[config.mk]
export PLATFORM = ihp-sg13g2
export DESIGN_NAME = seg_display_ctrl_flat
export DESIGN_NICKNAME = d
export VERILOG_FILES = /design/src/rtl/seg_display_ctrl_if.sv /design/src/rtl/seg_display_ctrl.sv /design/src/flat_wrapper.sv
export SDC_FILE = /design/constraint.sdc
export NUM_CORES = 1
export LEC_CHECK = 0
export ABC_CLOCK_PERIOD_IN_PS = 3650
export BUFFER_PORTS_ARGS = -buffer_cell sg13g2_buf_4
export CAP_MARGIN = 25
export CORE_MARGIN = 25
export CORE_UTILIZATION = 62
export DETAILED_ROUTE_END_ITERATION = 6
export GPL_TIMING_DRIVEN = 0
export PLACE_DENSITY = 0.86
export SLEW_MARGIN = 20
export SYNTH_ARGS = -nofsm -noshare
export SYNTH_HDL_FRONTEND = slang
export SYNTH_SLANG_ARGS = --single-unit
[constraint.sdc]
create_clock -name clk -period 3.65 [get_ports clk]
set_clock_uncertainty 0.1 [all_clocks]
set_input_delay 0.5475 -clock clk [delete_from_list [all_inputs] [get_ports clk]]
set_output_delay 0.5475 -clock clk [all_outputs]
set_load 0.01 [all_outputs]
[src/rtl/seg_display_ctrl_if.sv]
// Result-word input and seven-segment output bundle for seg_display_ctrl.
// master drives the pipeline side; slave is the display controller.
interface seg_display_ctrl_if;
  logic [31:0] data_in;
  logic        data_valid;
  logic        sw;
  logic [1:0]  sel_out;
  logic [6:0]  seg;
  logic [3:0]  an;

  modport master (
    output data_in,
    output data_valid,
    output sw,
    output sel_out,
    input  seg,
    input  an
  );

  modport slave (
    input  data_in,
    input  data_valid,
    input  sw,
    input  sel_out,
    output seg,
    output an
  );
endinterface

[src/rtl/seg_display_ctrl.sv]
// Latches the pipeline result word and multiplexes a 16-bit view over a 4-digit
// common-anode seven-segment display, paced by a prescaler tick in the core clock domain.
module seg_display_ctrl #(
  parameter int unsigned REFRESH_DIV = 50000,
  parameter int unsigned ALT_SCANS   = 250
) (
  input logic               clk,
  input logic               rst,
  seg_display_ctrl_if.slave bus
);

  localparam int unsigned PreW  = (REFRESH_DIV > 1) ? $clog2(REFRESH_DIV) : 1;
  localparam int unsigned ScanW = (ALT_SCANS > 1) ? $clog2(ALT_SCANS) : 1;
  localparam logic [PreW-1:0]  PreLast  = PreW'(REFRESH_DIV - 1);
  localparam logic [ScanW-1:0] ScanLast = ScanW'(ALT_SCANS - 1);

  logic [31:0]      data_q, data_d;
  logic [15:0]      upd_q, upd_d;
  logic [PreW-1:0]  pre_q, pre_d;
  logic [1:0]       dig_q, dig_d;
  logic             half_q, half_d;
  logic [ScanW-1:0] scan_q, scan_d;
  logic [6:0]       seg_q, seg_d;
  logic [3:0]       an_q, an_d;

  logic        tick;
  logic        scan_end;
  logic [15:0] view;
  logic [3:0]  nibble;

  assign tick     = (pre_q == PreLast);
  assign scan_end = tick && (dig_q == 2'd3);

  always_ff @(posedge clk) begin
    if (rst) begin
      data_q <= '0;
      upd_q  <= '0;
      pre_q  <= '0;
      dig_q  <= '0;
      half_q <= 1'b0;
      scan_q <= '0;
      seg_q  <= 7'b1111111;
      an_q   <= 4'b1111;
    end else begin
      data_q <= data_d;
      upd_q  <= upd_d;
      pre_q  <= pre_d;
      dig_q  <= dig_d;
      half_q <= half_d;
      scan_q <= scan_d;
      seg_q  <= seg_d;
      an_q   <= an_d;
    end
  end

  always_comb begin
    data_d = data_q;
    upd_d  = upd_q;
    // Freeze drops the strobe entirely: neither the word nor the count moves.
    if (bus.data_valid && !bus.sw) begin
      data_d = bus.data_in;
      upd_d  = upd_q + 16'd1;
    end

    pre_d = tick ? '0 : pre_q + PreW'(1);
    dig_d = tick ? dig_q + 2'd1 : dig_q;

    scan_d = scan_q;
    half_d = half_q;
    // Leaving auto-alternate parks it so that re-entry starts on the lower half.
    if (bus.sel_out != 2'b11) begin
      scan_d = '0;
      half_d = 1'b0;
    end else if (scan_end) begin
      if (scan_q == ScanLast) begin
        scan_d = '0;
        half_d = ~half_q;
      end else begin
        scan_d = scan_q + ScanW'(1);
      end
    end
  end

  always_comb begin
    view = data_q[15:0];
    unique case (bus.sel_out)
      2'b00: view = data_q[15:0];
      2'b01: view = data_q[31:16];
      2'b10: view = upd_q;
      2'b11: view = half_q ? data_q[31:16] : data_q[15:0];
      default: view = data_q[15:0];
    endcase

    nibble = view[{dig_q, 2'b00} +: 4];

    seg_d = 7'b1111111;
    case (nibble)
      4'h0: seg_d = 7'b1000000;
      4'h1: seg_d = 7'b1111001;
      4'h2: seg_d = 7'b0100100;
      4'h3: seg_d = 7'b0110000;
      4'h4: seg_d = 7'b0011001;
      4'h5: seg_d = 7'b0010010;
      4'h6: seg_d = 7'b0000010;
      4'h7: seg_d = 7'b1111000;
      4'h8: seg_d = 7'b0000000;
      4'h9: seg_d = 7'b0010000;
      4'hA: seg_d = 7'b0001000;
      4'hB: seg_d = 7'b0000011;
      4'hC: seg_d = 7'b1000110;
      4'hD: seg_d = 7'b0100001;
      4'hE: seg_d = 7'b0000110;
      4'hF: seg_d = 7'b0001110;
      default: seg_d = 7'b1111111;
    endcase

    an_d = ~(4'b0001 << dig_q);
  end

  assign bus.seg = seg_q;
  assign bus.an  = an_q;

endmodule

[src/flat_wrapper.sv]
// flat-port wrapper written by rule: the top's interface ports become plain ports
module seg_display_ctrl_flat 
#(
  parameter int unsigned REFRESH_DIV = 50000,
  parameter int unsigned ALT_SCANS   = 250
)
  (clk, rst, bus_data_in, bus_data_valid, bus_sw, bus_sel_out, bus_seg, bus_an);
  seg_display_ctrl_if bus_i ();
  input logic clk;
  input logic rst;
  input wire logic [$bits(bus_i.data_in)-1:0] bus_data_in;
  input wire logic [$bits(bus_i.data_valid)-1:0] bus_data_valid;
  input wire logic [$bits(bus_i.sw)-1:0] bus_sw;
  input wire logic [$bits(bus_i.sel_out)-1:0] bus_sel_out;
  output wire logic [$bits(bus_i.seg)-1:0] bus_seg;
  output wire logic [$bits(bus_i.an)-1:0] bus_an;
  assign bus_i.data_in = bus_data_in;
  assign bus_i.data_valid = bus_data_valid;
  assign bus_i.sw = bus_sw;
  assign bus_i.sel_out = bus_sel_out;
  assign bus_seg = bus_i.seg;
  assign bus_an = bus_i.an;
  seg_display_ctrl #(.REFRESH_DIV(REFRESH_DIV), .ALT_SCANS(ALT_SCANS)) u_core (.clk(clk), .rst(rst), .bus(bus_i));
endmodule
==> metrics.cfg, run 1 <==
[finish]
num-fill-cells=504
drive_gt1_share_pct=13.8
synthToLayoutAreaGrowth_pct=24.4
multi_input_area_um2=3250
n_antenna_cell=0
final_nets=666
layout.area.seq_um2=4210
finalNonFillerCells=636

[pwr]
cellPowerDensity_nw_per_um2=207
ir_worst_vdd_v=0.00197
p_leak_uw=0.215

[setup_path]
r2r_end=u_core.bus.seg[5]$_SDFF_PP1_
worst_setup_path_end_kind=flip-flop
path_buf_inv=6
required_ns=3.76
cpPeakStageDelay_ns=0.23
r2r_slack_ns=1.58
worstPathArrival_ns=2.27
crit_type=primary input to flip-flop
rr_worst_depth=12
worst_r2r_startpoint=u_core.half_q$_SDFFE_PP0P_
cp-start-kind=primary input
critPathMaxFanout=8
crit_family=buffers and inverters
cp_slowest_cell=nor4_2
crit_path_cell_trace=buf_4 -> nor2b_1 -> buf_4 -> buf_2 -> buf_1 -> a21o_1 -> a221oi_1 -> nor4_2 -> buf_2 -> buf_1 -> nor2b_1 -> a21oi_1 -> o21ai_1

[die]
taps=0
ioPinCount=49
rows=29
core_area_um2=12300
fp.dieW_um=162
die-area_um2=26400
start_util_pct=63.9
die_h_um=162

[synth]
ys_seq_area_share_pct=53.8
synth_area_leader_cell=dfrbpq_1
ys_types=34
syn_inst=455
synth.top_cell.area_share_pct=53.8
synth.most_common_cell=dfrbpq_1
yosys-top-cells-area=dfrbpq_1, nand2_1, nor2_1, xor2_1, a21oi_1
syn_avg_cell_area_um2=17.2
ys_dominant_reg_cell=dfrbpq_1
ys_ff_latch=86
ys_warn_count=1
synth_commonest_cells=dfrbpq_1, nand2_1, nor2_1
syn-cell-area_um2=7830

[route]
via_per_inst=5.49
drt-wirelength-per-cell_um=22.9
ant_nets=0
vias=3492
wl_um=14600
drt_iter0_drc=256
dr.pass1.iters=4
post-route-drc-count=0

[run_status]
violations=max-fanout violations
status=finished, violations left

[clock_network]
numCtsBuffers=17
cts_tree=built
cts_setup_buffers=0
postCtsHoldBufs=0
ctsResizeCount=0
cts_buffer_depth=2
clock-sinks=86
root_buffer=buf_4
htree_levels=4
clk_pin_slew_ns=0.04
clk_latency_ns=0.34

[timing]
tns_ns=0
hold_viol=0
tightest_slew_ns=0.414
max_freq_mhz=461
timing.final.ws_setup_ns=1.48
max-slew-margin-rel_pct=83.5
slew_violations=0
period_needed_ns=2.17
drv_fanout=1
rsz0062_at_grt=no
finalCritPeriodShare_pct=59.4
setup_viol=0

[global_route]
antenna_found_initial=0
grt_pass1_wl_um=23500
grt_usage_pct=7.92
grt_max_degree=17
grt_overflow=0
grt_pass1_vias=3611

[place]
dp_hpwl_um=11700
pre_cts_ws_ns=1.19
io_buffers=48
gp_congestion=0.525
dp_cells=609

[min_path]
whs_path_depth=2
hold_start=u_core.data_q[0]$_SDFFE_PP0P_
min_path_type=flip-flop to flip-flop
whs_endpoint=u_core.data_q[0]$_SDFFE_PP0P_

[flow_run]
maxCapViolCount=0

-- routing by layer --
metal   GRT usage, %  vias up  wire (um)
Metal2          20.3     1532       7870
Metal1             -     1862          -
Metal5             0        -          1
Metal4         0.207        2        570
Metal3          12.1       96       6130
-- worst max-delay path by stage --
stage | from | to | slack, ns | cells after the start
after floorplan | bus_data_valid | u_core.upd_q[15]$_SDFFE_PP0P_ | 1.80 | 9
after global placement | bus_sel_out[1] | u_core.bus.seg[4]$_SDFF_PP1_ | 1.54 | 11
after detailed placement | bus_sel_out[1] | u_core.bus.seg[4]$_SDFF_PP1_ | 1.19 | 13
after CTS | bus_sel_out[1] | u_core.bus.seg[4]$_SDFF_PP1_ | 1.53 | 13
after global routing | bus_sel_out[1] | u_core.bus.seg[4]$_SDFF_PP1_ | 1.38 | 13
final | bus_sel_out[1] | u_core.bus.seg[5]$_SDFF_PP1_ | 1.48 | 13
-- area by class of cell --
class	instances	share of cell area (%)
Sequential cell	86	43.2
Multi-Input combinational cell	328	33.3
Clock inverter	10	0.559
Tie cell	86	6.41
Timing Repair Buffer	69	8.72
Inverter	5	0.279
Clock buffer	17	4.02
Buffer	35	3.43
-- sequential cells by signal, indices dropped and copies added (netlist names) --
register        cells
u_core.bus.an       4
u_core.bus.seg      7
u_core.data_q      32
u_core.dig_q        2
u_core.half_q       1
u_core.pre_q       16
u_core.scan_q       8
u_core.upd_q       16
-- logic make-up (layout without fill, tap and decap cells) --
logic type             after synthesis  count (layout)  synth area share [%]
other                                1              86                0.0927
AO/OA/AOI/OAI                       79              79                  11.3
XOR/XNOR                            42              42                  7.79
buffers and inverters               40             136                  4.61
AND/OR/NAND/NOR                    207             207                  22.4
flip-flops                          86              86                  53.8
-- power by group --
group          switching [uW]  total (uW)  internal [uW]
combinational            64.0         119           55.3
sequential               10.3        1310           1300
clock                     248         587            339
total                     322        2010           1690
-- stage by stage --
stage / utilization [%] / area, um^2 / power, uW / hold slack [ns]
after floorplan: - / 8450 / 1380 / 0.178
after global placement: 74.6 / 9140 / 1430 / 0.187
after CTS: 79.5 / 9740 / 2020 / 0.203
final: 79.5 / 9740 / 2010 / 0.200
after detailed placement: 75.8 / 9300 / 1440 / 0.193
after global routing: 79.5 / 9740 / 2070 / 0.225
-- layout by cell type (no fill, tap or decap), drive strengths merged, types with 7 or more instances in the layout --
master  count
a21o       17
nand2b      7
nand3       9
nor2       54
nor3        7
a221oi     18
nor2b       7
nand2      83
buf       121
inv        15
and2       11
xnor2      18
xor2       24
tiehi      86
a21oi      37
or2         7
dfrbpq     86
nand4       9
-- tightest hold or removal path: cells and delay by family (launching register included) --
kind / cells / cell delay [ns]
flip-flops: 1 / 0.18
AND/OR/NAND/NOR: 1 / 0.04
AO/OA/AOI/OAI: 1 / 0.05
Power figures use the tool's default switching activity.
==> inputs of run 2 (changes only) <==
--- a/config.mk
+++ b/config.mk
@@ -5,14 +5,14 @@
 export SDC_FILE = /design/constraint.sdc
 export NUM_CORES = 1
 export LEC_CHECK = 0
-export ABC_CLOCK_PERIOD_IN_PS = 3650
+export ABC_CLOCK_PERIOD_IN_PS = 2000
 export BUFFER_PORTS_ARGS = -buffer_cell sg13g2_buf_4
 export CAP_MARGIN = 25
 export CORE_MARGIN = 25
-export CORE_UTILIZATION = 62
+export CORE_UTILIZATION = 58
 export DETAILED_ROUTE_END_ITERATION = 6
 export GPL_TIMING_DRIVEN = 0
-export PLACE_DENSITY = 0.86
+export PLACE_DENSITY = 0.81
 export SLEW_MARGIN = 20
 export SYNTH_ARGS = -nofsm -noshare
 export SYNTH_HDL_FRONTEND = slang
==> constraint.sdc (replaced) <==
create_clock -name clk -period 2 [get_ports clk]
set_clock_uncertainty 0.1 [all_clocks]
set_input_delay 0.3 -clock clk [delete_from_list [all_inputs] [get_ports clk]]
set_output_delay 0.3 -clock clk [all_outputs]
set_load 0.01 [all_outputs]
==> run 2 against run 1 <==
Effect of this change: the flow still finishes with violations (max-fanout violations); routed wire length down 4.9%; first-iteration DRC count decreased by 41%; core utilization is 4.8 points lower; sequential power grew 82%; clock-buffer cell count unchanged; final cell count grew 0.79%; via count is 0.86% lower; global-route usage shrank 0.88 points; sequential share of layout area down 0.23 points; critical path depth is 1 lower; clock power up 81%; critical path type is now flip-flop to flip-flop; largest cell class unchanged; largest power group unchanged; highest routed layer unchanged.
==> metrics.cfg, run 2 (same netlist as run 1, synthesis figures left out) <==
[run_status]
status=finished, violations left
violations=max-fanout violations

[route]
dr.pass1.iters=4  ; unchanged
via_per_inst=5.40  ; -1.6%
drt-wirelength-per-cell_um=21.6  ; -5.7%
vias=3462  ; -0.86%
ant_nets=0  ; unchanged
post-route-drc-count=0  ; unchanged
wl_um=13900  ; -4.9%
drt_iter0_drc=152  ; -41%

[finish]
regMostFlops=u_core.data_q
most-common-layout-cells=dfrbpq_1, tiehi, nand2_1
synthToLayoutAreaGrowth_pct=25.1
layout.area.seq_um2=4210  ; unchanged
drive_gt1_share_pct=14.5  ; +0.67 points
multi_input_area_um2=3250  ; +0.11%
largest_reg_flops=32  ; unchanged
top_regs=u_core.data_q: 32 flops, u_core.pre_q: 16 flops, u_core.upd_q: 16 flops
final_cell_area_um2=9790  ; +0.54%
final_nets=671  ; +0.75%
num-fill-cells=599  ; +19%
n_antenna_cell=0  ; unchanged

[global_route]
grt_max_degree=17  ; unchanged
grt_pass1_wl_um=22600  ; -3.7%
antenna_found_initial=0  ; unchanged
grt_overflow=0  ; unchanged
grt_pass1_vias=3599  ; -0.33%
grt_usage_pct=7.04  ; -0.88 points

[timing]
max-slew-margin-rel_pct=84.8  ; +1.4 points
max_freq_mhz=535
setup_viol=0  ; unchanged
hold_viol=0  ; unchanged
finalCritPeriodShare_pct=93.4
period_needed_ns=1.87
slew_violations=0  ; unchanged
tightest_slew_ns=0.380  ; -0.0344 ns
rsz0062_at_grt=no
drv_fanout=1  ; unchanged
tns_ns=0  ; unchanged
whs_ns=0.0307  ; -0.169 ns

[clock_network]
clk_pin_slew_ns=0.04  ; about the same
root_buffer=buf_4
clk_latency_ns=0.34  ; about the same
clock-sinks=86  ; unchanged
postCtsHoldBufs=0  ; unchanged
htree_levels=4  ; unchanged
cts_buffer_depth=2  ; unchanged
cts_tree=built
numCtsBuffers=17  ; unchanged

[pwr]
cellPowerDensity_nw_per_um2=374  ; +81%
ir_worst_vdd_v=0.00762  ; +290%
p_leak_uw=0.259  ; +21%
switching_power_uw=573  ; +78%
sw_frac_of_total_pct=15.7  ; -0.36 points
power_frac_seq_pct=65.1  ; +0.2 points
clkPwrFrac_pct=28.9  ; -0.3 points
p_int_uw=3090  ; +83%
finalPower_uw=3660  ; +82%
pwr-share-comb_pct=5.9  ; about the same

[place]
gp_congestion=0.523  ; -0.36%
io_buffers=48  ; unchanged
placed_area_um2=9300  ; unchanged
dp_hpwl_um=11100  ; -4.9%

[setup_path]
worst_setup_path_end_kind=flip-flop
worstPathArrival_ns=1.98  ; -0.29 ns
crit_type=flip-flop to flip-flop
rr_worst_depth=12  ; unchanged
worst_r2r_startpoint=u_core.half_q$_SDFFE_PP0P_
r2r_end=u_core.bus.seg[3]$_SDFF_PP1_
r2r_slack_ns=0.13  ; -1.45 ns
critPathMaxFanout=8  ; unchanged
cp-start-kind=flip-flop
required_ns=2.12  ; -1.64 ns

[die]
start_util_pct=59.7  ; -4.2 points
die_h_um=166  ; +2.3%
ioPinCount=49  ; unchanged
die-area_um2=27600  ; +4.8%
taps=0  ; unchanged
core_area_um2=13100  ; +7.0%
fp.dieW_um=166  ; +2.3%
rows=30  ; +3.4%

[min_path]
min_path_type=primary input to flip-flop
hold_start=bus_data_in[5]
whs_path_depth=3  ; +1
whs_endpoint=u_core.data_q[5]$_SDFFE_PP0P_

[flow_run]
maxCapViolCount=0  ; unchanged

==> run 2: layout make-up <==
class | instances | share of cell area, %
sequential | 86 | 43.0
multi-input combinational | 328 | 33.2
timing repair buffer | 74 | 9.17
tie | 86 | 6.37
clock buffer | 17 | 4.00
buffer | 35 | 3.41
clock inverter | 10 | 0.556
inverter | 5 | 0.278
==> run 2: per-stage QoR <==
stage	setup WS [ns]	util, %	instances
3_3_place_gp	0.138	69.7	588
5_1_grt	0.00724	74.7	641
6_report	0.131	74.7	641
3_5_place_dp	-0.200	70.9	609
4_1_cts	0.00443	74.3	636
2_1_floorplan	0.401	-	540
==> run 2: routing by layer <==
layer,vias up,wire length [um],share of wire (%),global-route usage (%)
Metal1,1871,-,-,-
Metal4,2,285,2.1,0.0159
Metal2,1522,7430,54,17.4
Metal5,-,8,0.058,0
Metal3,67,6140,44,11.4
==> run 2: power groups by stage <==
stage	logic [uW]	registers, uW	clock network [uW]
floorplan	113	2410	0
global placement	196	2410	0
detailed placement	211	2410	0
CTS	212	2390	1080
global route	243	2390	1150
finish	218	2390	1060
==> run 2: worst max-delay path by stage <==
stage | from | endpoint | slack [ns] | cells past startpoint
after global routing | u_core.half_q$_SDFFE_PP0P_ | u_core.bus.seg[0]$_SDFF_PP1_ | 0.007 | 12
after CTS | u_core.half_q$_SDFFE_PP0P_ | u_core.bus.seg[3]$_SDFF_PP1_ | 0.004 | 12
after global placement | bus_sel_out[1] | u_core.bus.seg[5]$_SDFF_PP1_ | 0.14 | 11
after floorplan | bus_data_valid | u_core.upd_q[15]$_SDFFE_PP0P_ | 0.40 | 9
final | u_core.half_q$_SDFFE_PP0P_ | u_core.bus.seg[3]$_SDFF_PP1_ | 0.13 | 12
after detailed placement | bus_sel_out[1] | u_core.bus.seg[5]$_SDFF_PP1_ | -0.20 | 13
==> run 2: timing repair <==
action | in CTS | in global routing
pin swaps | 1 | 5
setup buffers | 0 | 5
setup endpoints to repair | 4 | 6
gates resized for setup | 1 | 5
==> run 2: critical path, stage by stage, from the launching register on <==
cell and delay (ns):
dfrbpq_1 0.20, nand2b_1 0.10, and2_1 0.10, buf_2 0.12, buf_4 0.12, buf_2 0.12, a221oi_1 0.11, nor4_2 0.21
buf_2 0.14, buf_2 0.12, nor2_1 0.08, a221oi_1 0.15, nand2_1 0.08
==> inputs of run 3 (changes only) <==
--- a/config.mk
+++ b/config.mk
@@ -5,6 +5,7 @@
 export SDC_FILE = /design/constraint.sdc
 export NUM_CORES = 1
 export LEC_CHECK = 0
+export ABC_AREA = 1
 export ABC_CLOCK_PERIOD_IN_PS = 2000
 export BUFFER_PORTS_ARGS = -buffer_cell sg13g2_buf_4
 export CAP_MARGIN = 25
==> run 3 against run 2 <==
Effect of this change: the flow still finishes with violations (max-fanout violations); cell area fell by 0.89%; critical path depth grew 1; sequential cell count unchanged; maximum frequency grew 6.8%; hold slack worse by 0.0081 ns; sequential share of layout area is 0.39 points higher; via count is 11% higher; die area down 0.20%; core utilization shrank 0.36 points; total power increased by 0.75%; area after synthesis down 0.28%.
==> metrics.cfg, run 3 <==
[synth]
synth.most_common_cell=dfrbpq_1
ys_ff_latch=86  ; unchanged
ys_warn_count=1  ; unchanged
synth_area_leader_cell=dfrbpq_1
synth.top_cell.area_share_pct=54.0  ; +0.15 points
ys_dominant_reg_cell=dfrbpq_1
yosys-top-cells-area=dfrbpq_1, inv_1, nand2_1, nor2_1, o21ai_1
syn-cell-area_um2=7810  ; -0.28%
synth_commonest_cells=dfrbpq_1, inv_1, nand2_1, nor2_1, o21ai_1
ys_seq_area_share_pct=54.0  ; +0.15 points
syn_avg_cell_area_um2=14.8  ; -14%
syn_inst=527  ; +16%
ys_types=28  ; -18%

[place]
gp_congestion=0.515  ; -1.5%
dp_cells=677  ; +11%
pre_cts_ws_ns=0.122  ; +0.322 ns
dp_hpwl_um=11800  ; +6.8%
io_buffers=48  ; unchanged

[clock_network]
htree_levels=4  ; unchanged
cts_buffer_depth=2  ; unchanged
clk_latency_ns=0.33  ; about the same
numCtsBuffers=17  ; unchanged
clock-sinks=86  ; unchanged
ctsResizeCount=0  ; -1
clk_pin_slew_ns=0.04  ; about the same
root_buffer=buf_4
cts_tree=built

[finish]
drive_gt1_share_pct=11.9  ; -2.6 points
finalNonFillerCells=705  ; +10%
mostFrequentLayoutCell=inv_1
synthToLayoutAreaGrowth_pct=24.3
n_antenna_cell=0  ; unchanged
most-common-layout-cells=inv_1, dfrbpq_1, tiehi
regMostFlops=u_core.data_q
num-fill-cells=611  ; +2.0%
fin_util_pct=74.3  ; -0.36 points
top_regs=u_core.data_q: 32 flops, u_core.pre_q: 16 flops, u_core.upd_q: 16 flops
largest_reg_flops=32  ; unchanged
final_nets=735  ; +9.5%

[pwr]
finalPower_uw=3690  ; +0.75%
cellPowerDensity_nw_per_um2=380  ; +1.7%
p_leak_uw=0.260  ; +0.25%
ir_worst_vdd_v=0.00995  ; +30%

[timing]
slew_violations=0  ; unchanged
period_needed_ns=1.75  ; -0.118 ns
rsz0062_at_grt=no
setup_viol=0  ; unchanged
tns_ns=0  ; unchanged
finalCritPeriodShare_pct=87.5  ; -5.9 points
drv_fanout=1  ; unchanged
max-slew-margin-rel_pct=88.5  ; +3.7 points
max_freq_mhz=571  ; +6.8%
timing.final.ws_setup_ns=0.249  ; +0.118 ns
hold_viol=0  ; unchanged
tightest_slew_ns=0.288  ; -0.0917 ns

[route]
post-route-drc-count=0  ; unchanged
vias=3831  ; +11%
drt_iter0_drc=260  ; +71%
wl_um=14700  ; +5.8%
dr.pass1.iters=4  ; unchanged
ant_nets=0  ; unchanged
drt-wirelength-per-cell_um=20.8  ; -3.8%
via_per_inst=5.43  ; +0.61%

[min_path]
min_path_type=primary input to flip-flop
whs_path_depth=3  ; unchanged

[global_route]
antenna_found_initial=0  ; unchanged
grt_overflow=0  ; unchanged
grt_pass1_wl_um=23900  ; +5.9%
grt_max_degree=17  ; unchanged
grt_pass1_vias=3822  ; +6.2%
grt_usage_pct=7.43  ; +0.39 points

[setup_path]
cp_slowest_cell=dfrbpq_1
critPathMaxFanout=8  ; unchanged
crit_type=flip-flop to flip-flop
required_ns=2.12  ; about the same
worst_setup_path_end_kind=flip-flop
cpPeakStageDelay_ns=0.18  ; -0.03 ns
worstPathArrival_ns=1.87  ; -0.11 ns
cpMostUsedCell=nand2_1
cp-start-kind=flip-flop
rr_worst_depth=13  ; +1
crit_path_cell_trace=inv_1 -> a21oi_2 -> buf_1 -> buf_1 -> a22oi_1 -> a21oi_1 -> nor2_1 -> nor2b_2 -> nand2_1 -> nand2_1 -> o21ai_1 -> nand2_1 -> nand2_1

[die]
fp.dieW_um=166  ; about the same
core_area_um2=13100  ; -0.41%
die-area_um2=27600  ; -0.20%
rows=30  ; unchanged
ioPinCount=49  ; unchanged
start_util_pct=59.8  ; +0.082 points
die_h_um=166  ; about the same
taps=0  ; unchanged

[run_status]
violations=max-fanout violations
status=finished, violations left

[flow_run]
maxCapViolCount=0  ; unchanged

==> run 3: cell count changes in the layout (fill, tap and decap cells not counted), sizes merged, moves of 10 or more <==
| cell | before | now |
|---|---|---|
| buf | 126 | 102 |
| nand2 | 83 | 61 |
| a221oi | 18 | 2 |
| o21ai | 5 | 47 |
| and2 | 11 | 1 |
| a21o | 17 | 0 |
| inv | 15 | 97 |
| a21oi | 37 | 47 |
| nor3 | 7 | 49 |
| a22oi | 2 | 14 |
| xnor2 | 18 | 1 |
| xor2 | 24 | 0 |
==> run 3: area by class of cell <==
| class | count | area (um^2) | share of cell area, % |
|---|---|---|---|
| plain buffers | 20 | 147 | 1.51 |
| clock buffers | 17 | 392 | 4.04 |
| clock inverters | 10 | 54.4 | 0.561 |
| inverters | 87 | 477 | 4.92 |
| multi-input cells | 333 | 2960 | 30.5 |
| flip-flops and latches | 86 | 4210 | 43.4 |
| tie cells | 86 | 624 | 6.43 |
| repair buffers | 66 | 836 | 8.62 |
==> run 3: final timing paths <==
check	startpoint	to	slack, ns
worst max register to register	u_core.half_q$_SDFFE_PP0P_	u_core.bus.seg[5]$_SDFF_PP1_	0.25
worst min register to register	u_core.pre_q[0]$_SDFF_PP0_	u_core.pre_q[0]$_SDFF_PP0_	0.18
worst min-delay path	bus_data_in[17]	u_core.data_q[17]$_SDFFE_PP0P_	0.02
worst max-delay path	u_core.half_q$_SDFFE_PP0P_	u_core.bus.seg[5]$_SDFF_PP1_	0.25
==> run 3: kinds of logic (layout without fill, tap and decap cells) <==
logic type	count (synthesis)	after routing	share of synthesized area, %
xor gates and xnor gates	1	1	0.186
DFF	86	86	54.0
AOI/OAI and AO/OA	110	110	13.3
and+or+nand+nor	222	222	24.4
buffers and inverters	107	200	7.99
other	1	86	0.0930
==> run 3: critical path, delay by kind of cell, from the launching register on <==
kind / cells / cell delay (ns)
AND/OR/NAND/NOR: 6 / 0.56
AO/OA/AOI/OAI: 4 / 0.45
buffers and inverters: 3 / 0.34
flip-flops: 1 / 0.18
==> run 3: where the power goes <==
group	switching (uW)	internal, uW
logic	133	99.4
registers	20.9	2380
clock network	436	618
==> run 3: through the flow <==
stage                     cell area (um^2)  hold WS [ns]
after floorplan                       8420         0.159
after global placement                9120         0.170
after detailed placement              9240         0.178
after CTS                             9690       0.00929
after global routing                  9710      0.000618
final                                 9710        0.0226
==> run 3: metal layers <==
metal   routed length, um  track usage (%)  vias to the layer above  part of all wire, %
Metal3               5690             10.1                      100                   39
Metal1                  -                -                     2074                    -
Metal2               8180             20.4                     1657                   56
Metal5                  0                0                        -                    0
Metal4                788            0.447                        0                  5.4
==> run 3: repair_timing <==
action                    in CTS  in global routing
setup buffers                  0                  0
hold endpoints to repair       0                  1
hold buffers                   0                  1
